**src/rtl/lii_rx_unpack.sv**
```systemverilog
// rtl/lii_rx_unpack.sv - LII phy beat filter, word reassembly and 2-deep kernel input buffer
module lii_rx_unpack #(
    parameter int         PW       = 128,
    parameter int         LW       = 72,
    parameter logic [7:0] LOCAL_ID = 8'd0
) (
    input  logic          aclk,
    input  logic          arstn,
    input  logic [PW-1:0] lii_in_p0_tdata,
    input  logic          lii_in_p0_tvalid,
    output logic          lii_in_p0_tready,
    input  logic [7:0]    lii_in_p0_src,
    input  logic [7:0]    lii_in_p0_dst,
    output logic [LW-1:0] kin_stream_tdata,
    output logic          kin_stream_tvalid,
    input  logic          kin_stream_tready,
    output logic [15:0]   drop_count,
    output logic          src_err,
    output logic          ce
);

    localparam int NB = (LW + PW - 1) / PW;
    localparam int CW = ($clog2(NB) > 2) ? $clog2(NB) : 2;
    localparam int AW = NB * PW;
    localparam logic [CW-1:0] LAST = CW'(NB - 1);

    logic [CW-1:0] cnt_q, cnt_d;
    logic [7:0]    src_q, src_d;
    logic [AW-1:0] asm_q, asm_d;
    logic [15:0]   drop_q, drop_d;
    logic          err_q, err_d;
    logic [LW-1:0] ent0_q, ent0_d, ent1_q, ent1_d;
    logic [1:0]    fcnt_q, fcnt_d;

    logic          beat_acc;
    logic          push;
    logic          pop;
    logic [CW-1:0] slot;

    // The final beat of a word needs a free FIFO slot; earlier beats only fill the assembly register.
    assign lii_in_p0_tready = arstn & ((cnt_q != LAST) | (fcnt_q != 2'd2));
    assign beat_acc         = lii_in_p0_tvalid & lii_in_p0_tready;
    assign pop              = (fcnt_q != 2'd0) & kin_stream_tready;

    assign kin_stream_tdata  = ent0_q;
    assign kin_stream_tvalid = (fcnt_q != 2'd0);
    assign ce                = (fcnt_q != 2'd0);
    assign drop_count        = drop_q;
    assign src_err           = err_q;

    // Beat filtering, src lock and placement of each beat into the assembly register.
    always_comb begin
        cnt_d  = cnt_q;
        src_d  = src_q;
        asm_d  = asm_q;
        drop_d = drop_q;
        err_d  = err_q;
        push   = 1'b0;
        slot   = cnt_q;
        if (beat_acc) begin
            if (lii_in_p0_dst != LOCAL_ID) begin
                if (drop_q != 16'hFFFF) begin
                    drop_d = drop_q + 16'd1;
                end
            end else begin
                // A src change mid-word abandons the partial word and restarts with this beat.
                if ((cnt_q != '0) && (lii_in_p0_src != src_q)) begin
                    err_d = 1'b1;
                    slot  = '0;
                end
                if (slot == '0) begin
                    src_d = lii_in_p0_src;
                end
                for (int k = 0; k < NB; k++) begin
                    if (CW'(k) == slot) begin
                        asm_d[k*PW +: PW] = lii_in_p0_tdata;
                    end
                end
                if (slot == LAST) begin
                    push  = 1'b1;
                    cnt_d = '0;
                end else begin
                    cnt_d = slot + CW'(1);
                end
            end
        end
    end

    // Two-entry output FIFO; entry 0 is always the head presented to the kernel.
    always_comb begin
        ent0_d = ent0_q;
        ent1_d = ent1_q;
        fcnt_d = fcnt_q;
        case ({push, pop})
            2'b10: begin
                if (fcnt_q == 2'd0) begin
                    ent0_d = asm_d[LW-1:0];
                end else begin
                    ent1_d = asm_d[LW-1:0];
                end
                fcnt_d = fcnt_q + 2'd1;
            end
            2'b01: begin
                ent0_d = ent1_q;
                fcnt_d = fcnt_q - 2'd1;
            end
            2'b11: begin
                // Push needs count<2 and pop needs count>0, so exactly one word is resident.
                ent0_d = asm_d[LW-1:0];
            end
            default: begin
            end
        endcase
    end

    // State registers; reset discards any partial and buffered words.
    always_ff @(posedge aclk) begin
        if (!arstn) begin
            cnt_q  <= '0;
            src_q  <= '0;
            asm_q  <= '0;
            drop_q <= '0;
            err_q  <= 1'b0;
            ent0_q <= '0;
            ent1_q <= '0;
            fcnt_q <= '0;
        end else begin
            cnt_q  <= cnt_d;
            src_q  <= src_d;
            asm_q  <= asm_d;
            drop_q <= drop_d;
            err_q  <= err_d;
            ent0_q <= ent0_d;
            ent1_q <= ent1_d;
            fcnt_q <= fcnt_d;
        end
    end

endmodule

```
**config.mk**
```make
export PLATFORM = ihp-sg13g2
export DESIGN_NAME = lii_rx_unpack
export DESIGN_NICKNAME = d
export VERILOG_FILES = /design/src/rtl/lii_rx_unpack.sv
export SDC_FILE = /design/constraint.sdc
export NUM_CORES = 1
export LEC_CHECK = 0
export BUFFER_PORTS_ARGS = -buffer_cell sg13g2_buf_4
export CORE_UTILIZATION = 39
export DETAILED_ROUTE_END_ITERATION = 10
export GPL_TIMING_DRIVEN = 1
export HOLD_SLACK_MARGIN = 0.12
export PLACE_DENSITY = 0.6
export SKIP_LAST_GASP = 1
export SLEW_MARGIN = 20
export SYNTH_ARGS = -nofsm -noshare
export SYNTH_HDL_FRONTEND = slang
export SYNTH_SLANG_ARGS = --single-unit
```
**constraint.sdc**
```tcl
create_clock -name aclk -period 2 [get_ports aclk]
set_input_delay 0.4 -clock aclk [delete_from_list [all_inputs] [get_ports aclk]]
set_output_delay 0.4 -clock aclk [all_outputs]
set_load 0.02 [all_outputs]
```
==> results of run 1 <==
## registers in the layout, summed over array words and instances, names as in the netlist
register          cells
src_err               1
asm_q                72
fcnt_q                2
ent1_q               72
drop_count           16
cnt_q                 2
src_q                 8
kin_stream_tdata     72
## path summary, 6_finish.rpt
path,start,to,slack [ns],cells past startpoint
max,src_q[6]$_SDFFE_PN0P_,kin_stream_tdata[57]$_SDFFE_PN0P_,0.28,8
min reg2reg,ent1_q[36]$_SDFFE_PN0P_,ent1_q[36]$_SDFFE_PN0P_,0.29,2
min,lii_in_p0_tdata[17],ent1_q[17]$_SDFFE_PN0P_,0.28,3
max reg2reg,src_q[6]$_SDFFE_PN0P_,kin_stream_tdata[57]$_SDFFE_PN0P_,0.28,8
## layout make-up
class,count,area share (%)
repair buffers,375,15.5
inverters,57,1.08
tie cells,245,6.21
multi-input cells,904,29.3
clock buffers,42,5.90
flip-flops and latches,245,41.9
## where the power goes
| part | internal, mW | switching (mW) |
|---|---|---|
| registers | 6.64 | 0.00264 |
| clock network | 2.69 | 1.47 |
| logic | 0.114 | 0.185 |
| total | 9.45 | 1.65 |
## stage by stage
step	worst slack, ns	hold slack (ns)	total power, mW	std cells	util (%)
3_3_place_gp	0.0344	0.277	7.00	1826	48.6
6_report	0.283	0.282	11.1	1868	51.7
3_5_place_dp	0.00125	0.281	7.00	1826	48.6
5_1_grt	0.132	0.242	11.4	1868	51.7
4_1_cts	0.242	0.249	11.2	1868	51.7
2_1_floorplan	0.514	0.268	6.82	1566	-
## Yosys cell counts, drive strengths merged
library cell	n
a21oi	252
a221oi	1
a22oi	16
and2	32
and3	4
and4	6
buf	115
dfrbpq	245
inv	57
mux2	27
nand2	247
nand3	93
nand3b	1
nand4	3
nor2	28
nor2b	3
nor3	9
nor4	6
o21ai	156
or3	1
tiehi	1
xnor2	19
## cells in the final DEF (no fill, tap or decap), types with 19 or more instances in the layout
cell	netlist	final
buf_2	42	29
a21oi_1	231	231
a21oi_2	21	21
nor2_1	26	26
nand2_1	226	226
buf_8	5	28
buf_4	14	189
tiehi	1	245
buf_16	0	32
dfrbpq_1	245	245
and2_1	31	31
mux2_1	27	27
xnor2_1	19	19
nand3_1	93	93
buf_1	54	139
o21ai_1	156	156
inv_1	57	57
nand2_2	21	21
## critical path, delay by kind of cell (launching register included)
kind | cells | cell delay (ns)
simple gates | 3 | 0.67
xor+xnor | 1 | 0.12
buf+inv | 2 | 0.33
compound gates | 1 | 0.08
mux | 1 | 0.18
flops | 1 | 0.19
## routing by layer
| layer | vias to the layer above | part of all wire [%] | track usage [%] | routed length (um) |
|---|---|---|---|---|
| Metal4 | 0 | 1.3 | 0 | 615 |
| Metal5 | - | 0 | 0 | 0 |
| Metal2 | 4477 | 55 | 20.6 | 25900 |
| Metal1 | 5550 | - | - | - |
| Metal3 | 92 | 44 | 13.5 | 20400 |
## cells by family (layout without fill, tap and decap cells)
logic type / count (synthesis) / count (layout) / share of synthesized area, %
compound gates: 425 / 425 / 18.4
xor+xnor: 19 / 19 / 1.26
buf+inv: 172 / 474 / 6.44
flops: 245 / 245 / 55.0
mux: 27 / 27 / 2.25
other cells: 1 / 245 / 0.0333
simple gates: 433 / 433 / 16.6
==> flow_summary.ini, run 1 <==
[setup_path]
cp-start-kind = flip-flop
endpoint_kind = flip-flop
cp.arrival_ns = 1.87
worstPathRequired_ns = 2.16
path_class = flip-flop to flip-flop
path_cells = xnor2_1, and4_1, nand3b_1, nand2_1, buf_2, buf_4, mux2_1, o21ai_1
crit_path_max_incr_delay_ns = 0.25
path_max_fanout = 8
slowest_stage = nand3b_1

[sta]
fin_skew_ns = 0.00672
fmax_ghz = 0.583
min_period_ns = 1.72
worst_slew_pin_slew_ns = 0.366
grt_setup_unrepaired = false
tns_ns = 0
hold_viol_final = 0
drv_fanout = 0
slew_viol_final = 0
slew_headroom_pct = 85.4
setup_violations = 0
fin_crit_sh_pct = 85.8

[global_route]
grt_pass1_wl_um = 73200
antenna_found_initial = 0
grt_use_total_pct = 8.36
grt_pass1_vias = 10801
grt_overflow = 0
grt_max_degree = 9

[logic_synthesis]
synth-seq-cells = 245
synth.distinct_cells = 31
synth_cells = 1322
synth_area_leader_cell = dfrbpq_1
synth_warnings = 1
yosysSeqAreaShare_pct = 55.0
syn_area_um2 = 21800
syn_avg_cell_area_um2 = 16.5
synth.area.top_cells = dfrbpq_1, a21oi_1, nand2_1
yosysTopAreaCellShare_pct = 55.0

[power]
peakVddDrop_mv = 17.4
leakagePower_nw = 1830
powerDensity_nw_per_um2 = 388

[drt]
wl_um = 46900
drtAntennaViolNets = 0
drt_iter0_markers = 378
routed_via_density = 5.42
drc = 0
dr.pass1.iters = 4
post_drt_wl_per_cell_um = 25.1
vias = 10119

[worst_hold_path]
hold_path.class = input port to flip-flop

[place]
gp_congestion = 0.517
dpl_cell_area_um2 = 26900
hpwl_um = 36900
io_buffers = 183

[die]
dieWidth_um = 271
nWellTaps = 0
die_y_um = 271
initial_core_util_pct = 39.4
core-area_um2 = 55300
fp-row-count = 62
dieArea_um2 = 73700
ios = 240

[clock_network]
cts-root-buf = buf_8
postCtsSetupRepairBufs = 0
clock-sinks = 245
clk_latency_ns = 0.29
cts_tree = built
holdBufCountCts = 0
path_clk_slew_ns = 0.03
htree_num_levels = 3
numCtsBuffers = 40
cts_resized = 0
cts_buffer_depth = 3

[layout]
area_growth_pct = 31.2
fillers = 3176
multiInputGateArea_um2 = 8400
drive_gt1_share_pct = 17.5
insertedDiodeCount = 0
final_area_um2 = 28600
nNetsFinal = 2016
regArea_um2 = 12000

[job]
drv_cap = 0

[status]
status = finished clean
Note: power is estimated with default switching activity, not from simulation.
==> run 2: changes to the inputs <==
- CTS_BUF_LIST: default -> sg13g2_buf_4 sg13g2_buf_8
==> run 2 against run 1 <==
  * Utilization decreased by 1.3 points
  * Sequential cell count unchanged
  * Maximum frequency decreased by 0.46%
  * Setup slack got worse by 0.0079 ns
  * Critical path type unchanged
  * Die area unchanged
  * Clock-buffer cell count unchanged
  * Via count increased by 0.22%
  * Sequential power about the same
==> flow_summary.ini, run 2 (same netlist as run 1, synthesis figures left out) <==
[status]
status = finished clean

[worst_hold_path]
whs_path_depth = 2
hold_path_end = ent1_q[36]$_SDFFE_PN0P_
hold_path.class = flip-flop to flip-flop
min-delay-start = ent1_q[36]$_SDFFE_PN0P_

[sta]
min_period_ns = 1.72
slew_viol_final = 0
setup_violations = 0
final.setup.worst_slack_ns = 0.276
grt_setup_unrepaired = false
slew_headroom_pct = 85.4
drv_fanout = 0
hold_viol_final = 0
fin_skew_ns = 0.00403
worst_slew_pin_slew_ns = 0.367
tns_ns = 0
fin_crit_sh_pct = 86.2
fmax_ghz = 0.580
holdWs_ns = 0.286

[setup_path]
cp-start-kind = flip-flop
timing.rr.start = src_q[6]$_SDFFE_PN0P_
path_cells = xnor2_1, and4_1, nand3b_1, nand2_1, buf_2, buf_2, mux2_1, o21ai_1
crit_path_max_incr_delay_ns = 0.25
path_class = flip-flop to flip-flop
endpoint_kind = flip-flop
worstPathRequired_ns = 2.15
r2r_setup_slack_ns = 0.28
crit_top_cell = buf_2
slowest_stage = nand3b_1
path_max_fanout = 7
rr_worst_depth = 8
cp.arrival_ns = 1.87
r2r_end = kin_stream_tdata[70]$_SDFFE_PN0P_

[clock_network]
clk_latency_ns = 0.27
path_clk_slew_ns = 0.03
cts_resized = 0
htree_num_levels = 3
postCtsSetupRepairBufs = 0
cts_buffer_depth = 3
numCtsBuffers = 40
clock-sinks = 245
cts_tree = built
cts-root-buf = buf_8
holdBufCountCts = 0

[place]
dpl_cell_area_um2 = 26900
io_buffers = 183
dpl_worst_slack_ns = 0.00125
gp_congestion = 0.517
dp.cells = 1826
hpwl_um = 36900

[die]
ios = 240
dieArea_um2 = 73700
initial_core_util_pct = 39.4
fp-row-count = 62
core-area_um2 = 55300
nWellTaps = 0
dieWidth_um = 271
die_y_um = 271

[drt]
wl_um = 46400
post_drt_wl_per_cell_um = 24.9
wl_metal3_um = 20400
drc = 0
drt_iter0_markers = 347
routed_via_density = 5.43
drt-metal2-wl_um = 25500
wl_metal4_um = 501
dr.pass1.iters = 4
vias = 10141
drtAntennaViolNets = 0

[global_route]
grt_overflow = 0
grt_pass1_vias = 10761
antenna_found_initial = 0
grt_max_degree = 9
grt_use_total_pct = 8.30
grt_pass1_wl_um = 72700

[layout]
final_area_um2 = 27900
layout_common_cells = dfrbpq_1, tiehi, a21oi_1, nand2_1, buf_4
fillers = 3248
drive_gt1_share_pct = 17.5
layout.cells.non_filler = 1868
nNetsFinal = 2016
area_growth_pct = 28.0
fin_util_pct = 50.4
insertedDiodeCount = 0

[power]
peakVddDrop_mv = 15.2
leakagePower_nw = 1850
power_mw = 9.74
powerDensity_nw_per_um2 = 349

[job]
drv_cap = 0
-- run 2: changes by cell type in the layout (fill, tap and decap cells not counted) --
cell    previous run  this run
buf_16            32         0
buf_8             28        60
-- run 2: layout make-up --
type / instances / area [um2] / share of cell area (%)
inverter: 57 / 310 / 1.11
timing repair buffer: 375 / 4440 / 15.9
clock buffer: 42 / 991 / 3.55
multi-input combinational: 904 / 8400 / 30.1
tie: 245 / 1780 / 6.37
sequential: 245 / 12000 / 43.0
-- run 2: routing by layer --
| layer | vias to the layer above | global-route usage [%] | share of wire (%) |
|---|---|---|---|
| Metal2 | 4502 | 20.4 | 55 |
| Metal4 | 0 | 0 | 1.1 |
| Metal5 | - | 0 | 0 |
| Metal3 | 90 | 13.5 | 44 |
| Metal1 | 5549 | - | - |
-- run 2: report_power, final --
| part | internal [mW] | total, mW | switching [mW] |
|---|---|---|---|
| Sequential | 6.63 | 6.63 | 0.00263 |
| Clock | 1.55 | 2.81 | 1.26 |
| Combinational | 0.114 | 0.299 | 0.185 |
-- run 2: how the worst max path moves through the flow --
stage | depth (start not counted) | slack (ns) | startpoint | to
final | 8 | 0.28 | src_q[6]$_SDFFE_PN0P_ | kin_stream_tdata[70]$_SDFFE_PN0P_
after global routing | 8 | 0.13 | src_q[6]$_SDFFE_PN0P_ | kin_stream_tdata[57]$_SDFFE_PN0P_
after CTS | 8 | 0.24 | src_q[6]$_SDFFE_PN0P_ | kin_stream_tdata[58]$_SDFFE_PN0P_
after detailed placement | 9 | 0.001 | lii_in_p0_src[2] | kin_stream_tdata[57]$_SDFFE_PN0P_
after global placement | 9 | 0.03 | lii_in_p0_src[0] | kin_stream_tdata[57]$_SDFFE_PN0P_
after floorplan | 9 | 0.51 | lii_in_p0_src[0] | kin_stream_tdata[47]$_SDFFE_PN0P_
-- run 2: worst max-delay path, delay by kind of cell (launching register included) --
kind            cells  cell delay, ns
compound gates      1            0.09
xor+xnor            1            0.12
buf+inv             2            0.33
flops               1            0.20
mux                 1            0.19
simple gates        3            0.67
==> run 3: changes to the inputs <==
- clock period: 2 -> 1.74 ns (I/O delays scaled with it)
==> run 3 against run 2 <==
  * Wire length rose by 1.7%
  * Clock skew increased by 0.0056 ns
  * Register-to-register slack worse by 0.07 ns
  * Maximum frequency increased by 12%
  * Sequential share of layout area down 0.44 points
  * Critical path type unchanged
==> flow_summary.ini, run 3 (same netlist as run 1, synthesis figures left out) <==
[setup_path]
crit_path_max_incr_delay_ns = 0.21
endpoint_kind = flip-flop
critPathLaunch = src_q[0]$_SDFFE_PN0P_
worstPathRequired_ns = 1.89
path_cells = xnor2_1, and4_1, nand3b_1, nand3_1, buf_2, buf_1, nand2_1, a21oi_2
path_max_fanout = 8
slowest_stage = and4_1
timing.rr.start = src_q[0]$_SDFFE_PN0P_
path_class = flip-flop to flip-flop
cp-start-kind = flip-flop
cp.arrival_ns = 1.69
r2r_setup_slack_ns = 0.20

[clock_network]
numCtsBuffers = 40
htree_num_levels = 3
clk_latency_ns = 0.28
cts_tree = built
postCtsSetupRepairBufs = 0
cts-root-buf = buf_8
cts_buffer_depth = 3
clock-sinks = 245
path_clk_slew_ns = 0.03

[place]
gp_congestion = 0.516
hpwl_um = 37400
dpl_worst_slack_ns = -0.124
io_buffers = 183
dp.cells = 1838

[global_route]
grt_overflow = 0
grt_pass1_vias = 10785
grt_use_total_pct = 8.36
grt_pass1_wl_um = 73100
antenna_found_initial = 0
grt_max_degree = 9

[drt]
post_drt_wl_per_cell_um = 25.1
drc = 0
wl_um = 47200
drt_iter0_markers = 472
dr.pass1.iters = 4
drtAntennaViolNets = 0
routed_via_density = 5.46
vias = 10257

[power]
seqPwrFrac_pct = 68.1
p_comb_share_pct = 3.1
p_sw_mw = 1.65
power_mw = 11.2
power.share.clock_pct = 28.7
p_sw_share_pct = 14.8
leakagePower_nw = 1840
powerDensity_nw_per_um2 = 397
peakVddDrop_mv = 11.4
p_int_mw = 9.53

[die]
ios = 240
nWellTaps = 0
fp-row-count = 62
initial_core_util_pct = 39.4
dieArea_um2 = 73700
die_y_um = 271
dieWidth_um = 271
core-area_um2 = 55300

[layout]
nNetsFinal = 2028
area_growth_pct = 29.3
drive_gt1_share_pct = 18.5
insertedDiodeCount = 0
fin_util_pct = 51.0
layout.cells.non_filler = 1880
layout_common_cells = dfrbpq_1, tiehi, a21oi_1, nand2_1, buf_4

[sta]
min_period_ns = 1.54
slew_headroom_pct = 85.2
grt_setup_unrepaired = false
setup_violations = 0
drv_fanout = 0
tns_ns = 0
fin_skew_ns = 0.00968
slew_viol_final = 0
worst_slew_pin_slew_ns = 0.371
final.setup.worst_slack_ns = 0.201
fin_crit_sh_pct = 88.4
hold_viol_final = 0
fmax_ghz = 0.650

[worst_hold_path]
hold_path.class = input port to flip-flop
min-delay-start = lii_in_p0_tdata[15]

[status]
status = finished clean

[job]
drv_cap = 0
==> run 3: cell types whose count changed in the layout (fill, tap and decap cells not counted) <==
| cell | delta |
|---|---|
| buf_2 | +3 |
| buf_8 | +7 |
| buf_1 | -9 |
| buf_4 | +11 |
==> run 3: routing by layer <==
layer	global-route usage [%]	wire (um)
Metal2	20.8	25900
Metal3	13.3	20700
Metal4	0	641
Metal5	0	0
==> run 3: timing repair <==
item / CTS / global route
endpoints found under the setup margin: 0 / 1
gates resized for setup: 0 / 1
hold buffers: 0 / 0
==> run 3: critical path, delay by kind of cell (launching register included) <==
family                    cells  cell delay (ns)
xor gates and xnor gates      1             0.12
DFF                           1             0.19
buffers and inverters         2             0.38
AOI/OAI and AO/OA             1             0.07
and+or+nand+nor               4             0.63
==> run 3: final timing paths <==
kind         cells after the start                 endpoint
max                              8  ent1_q[56]$_SDFFE_PN0P_
min                              3     asm_q[15]$_SDFF_PN0_
max reg2reg                      8  ent1_q[56]$_SDFFE_PN0P_
min reg2reg                      2  ent1_q[52]$_SDFFE_PN0P_
==> run 3: metrics by stage <==
stage / hold slack [ns] / cell area [um2]
6_report: 0.240 / 28200
5_1_grt: 0.198 / 28200
4_1_cts: 0.215 / 28200
3_5_place_dp: 0.282 / 27200
3_3_place_gp: 0.276 / 27200
2_1_floorplan: 0.268 / 23600
==> run 3: area by class of cell <==
class	count	area [um2]
tie cells	245	1780
multi-input cells	904	8400
fillers	3233	27100
repair buffers	387	4730
flip-flops and latches	245	12000
inverters	57	310
clock buffers	42	991
==> run 3: power by group through the flow <==
| stage | clock network, mW | logic, mW | registers, mW |
|---|---|---|---|
| 6_report | 3.22 | 0.348 | 7.63 |
| 5_1_grt | 3.50 | 0.389 | 7.62 |
| 4_1_cts | 3.29 | 0.344 | 7.62 |
| 3_5_place_dp | 0 | 0.344 | 7.70 |
| 3_3_place_gp | 0 | 0.341 | 7.70 |
| 2_1_floorplan | 0 | 0.137 | 7.71 |
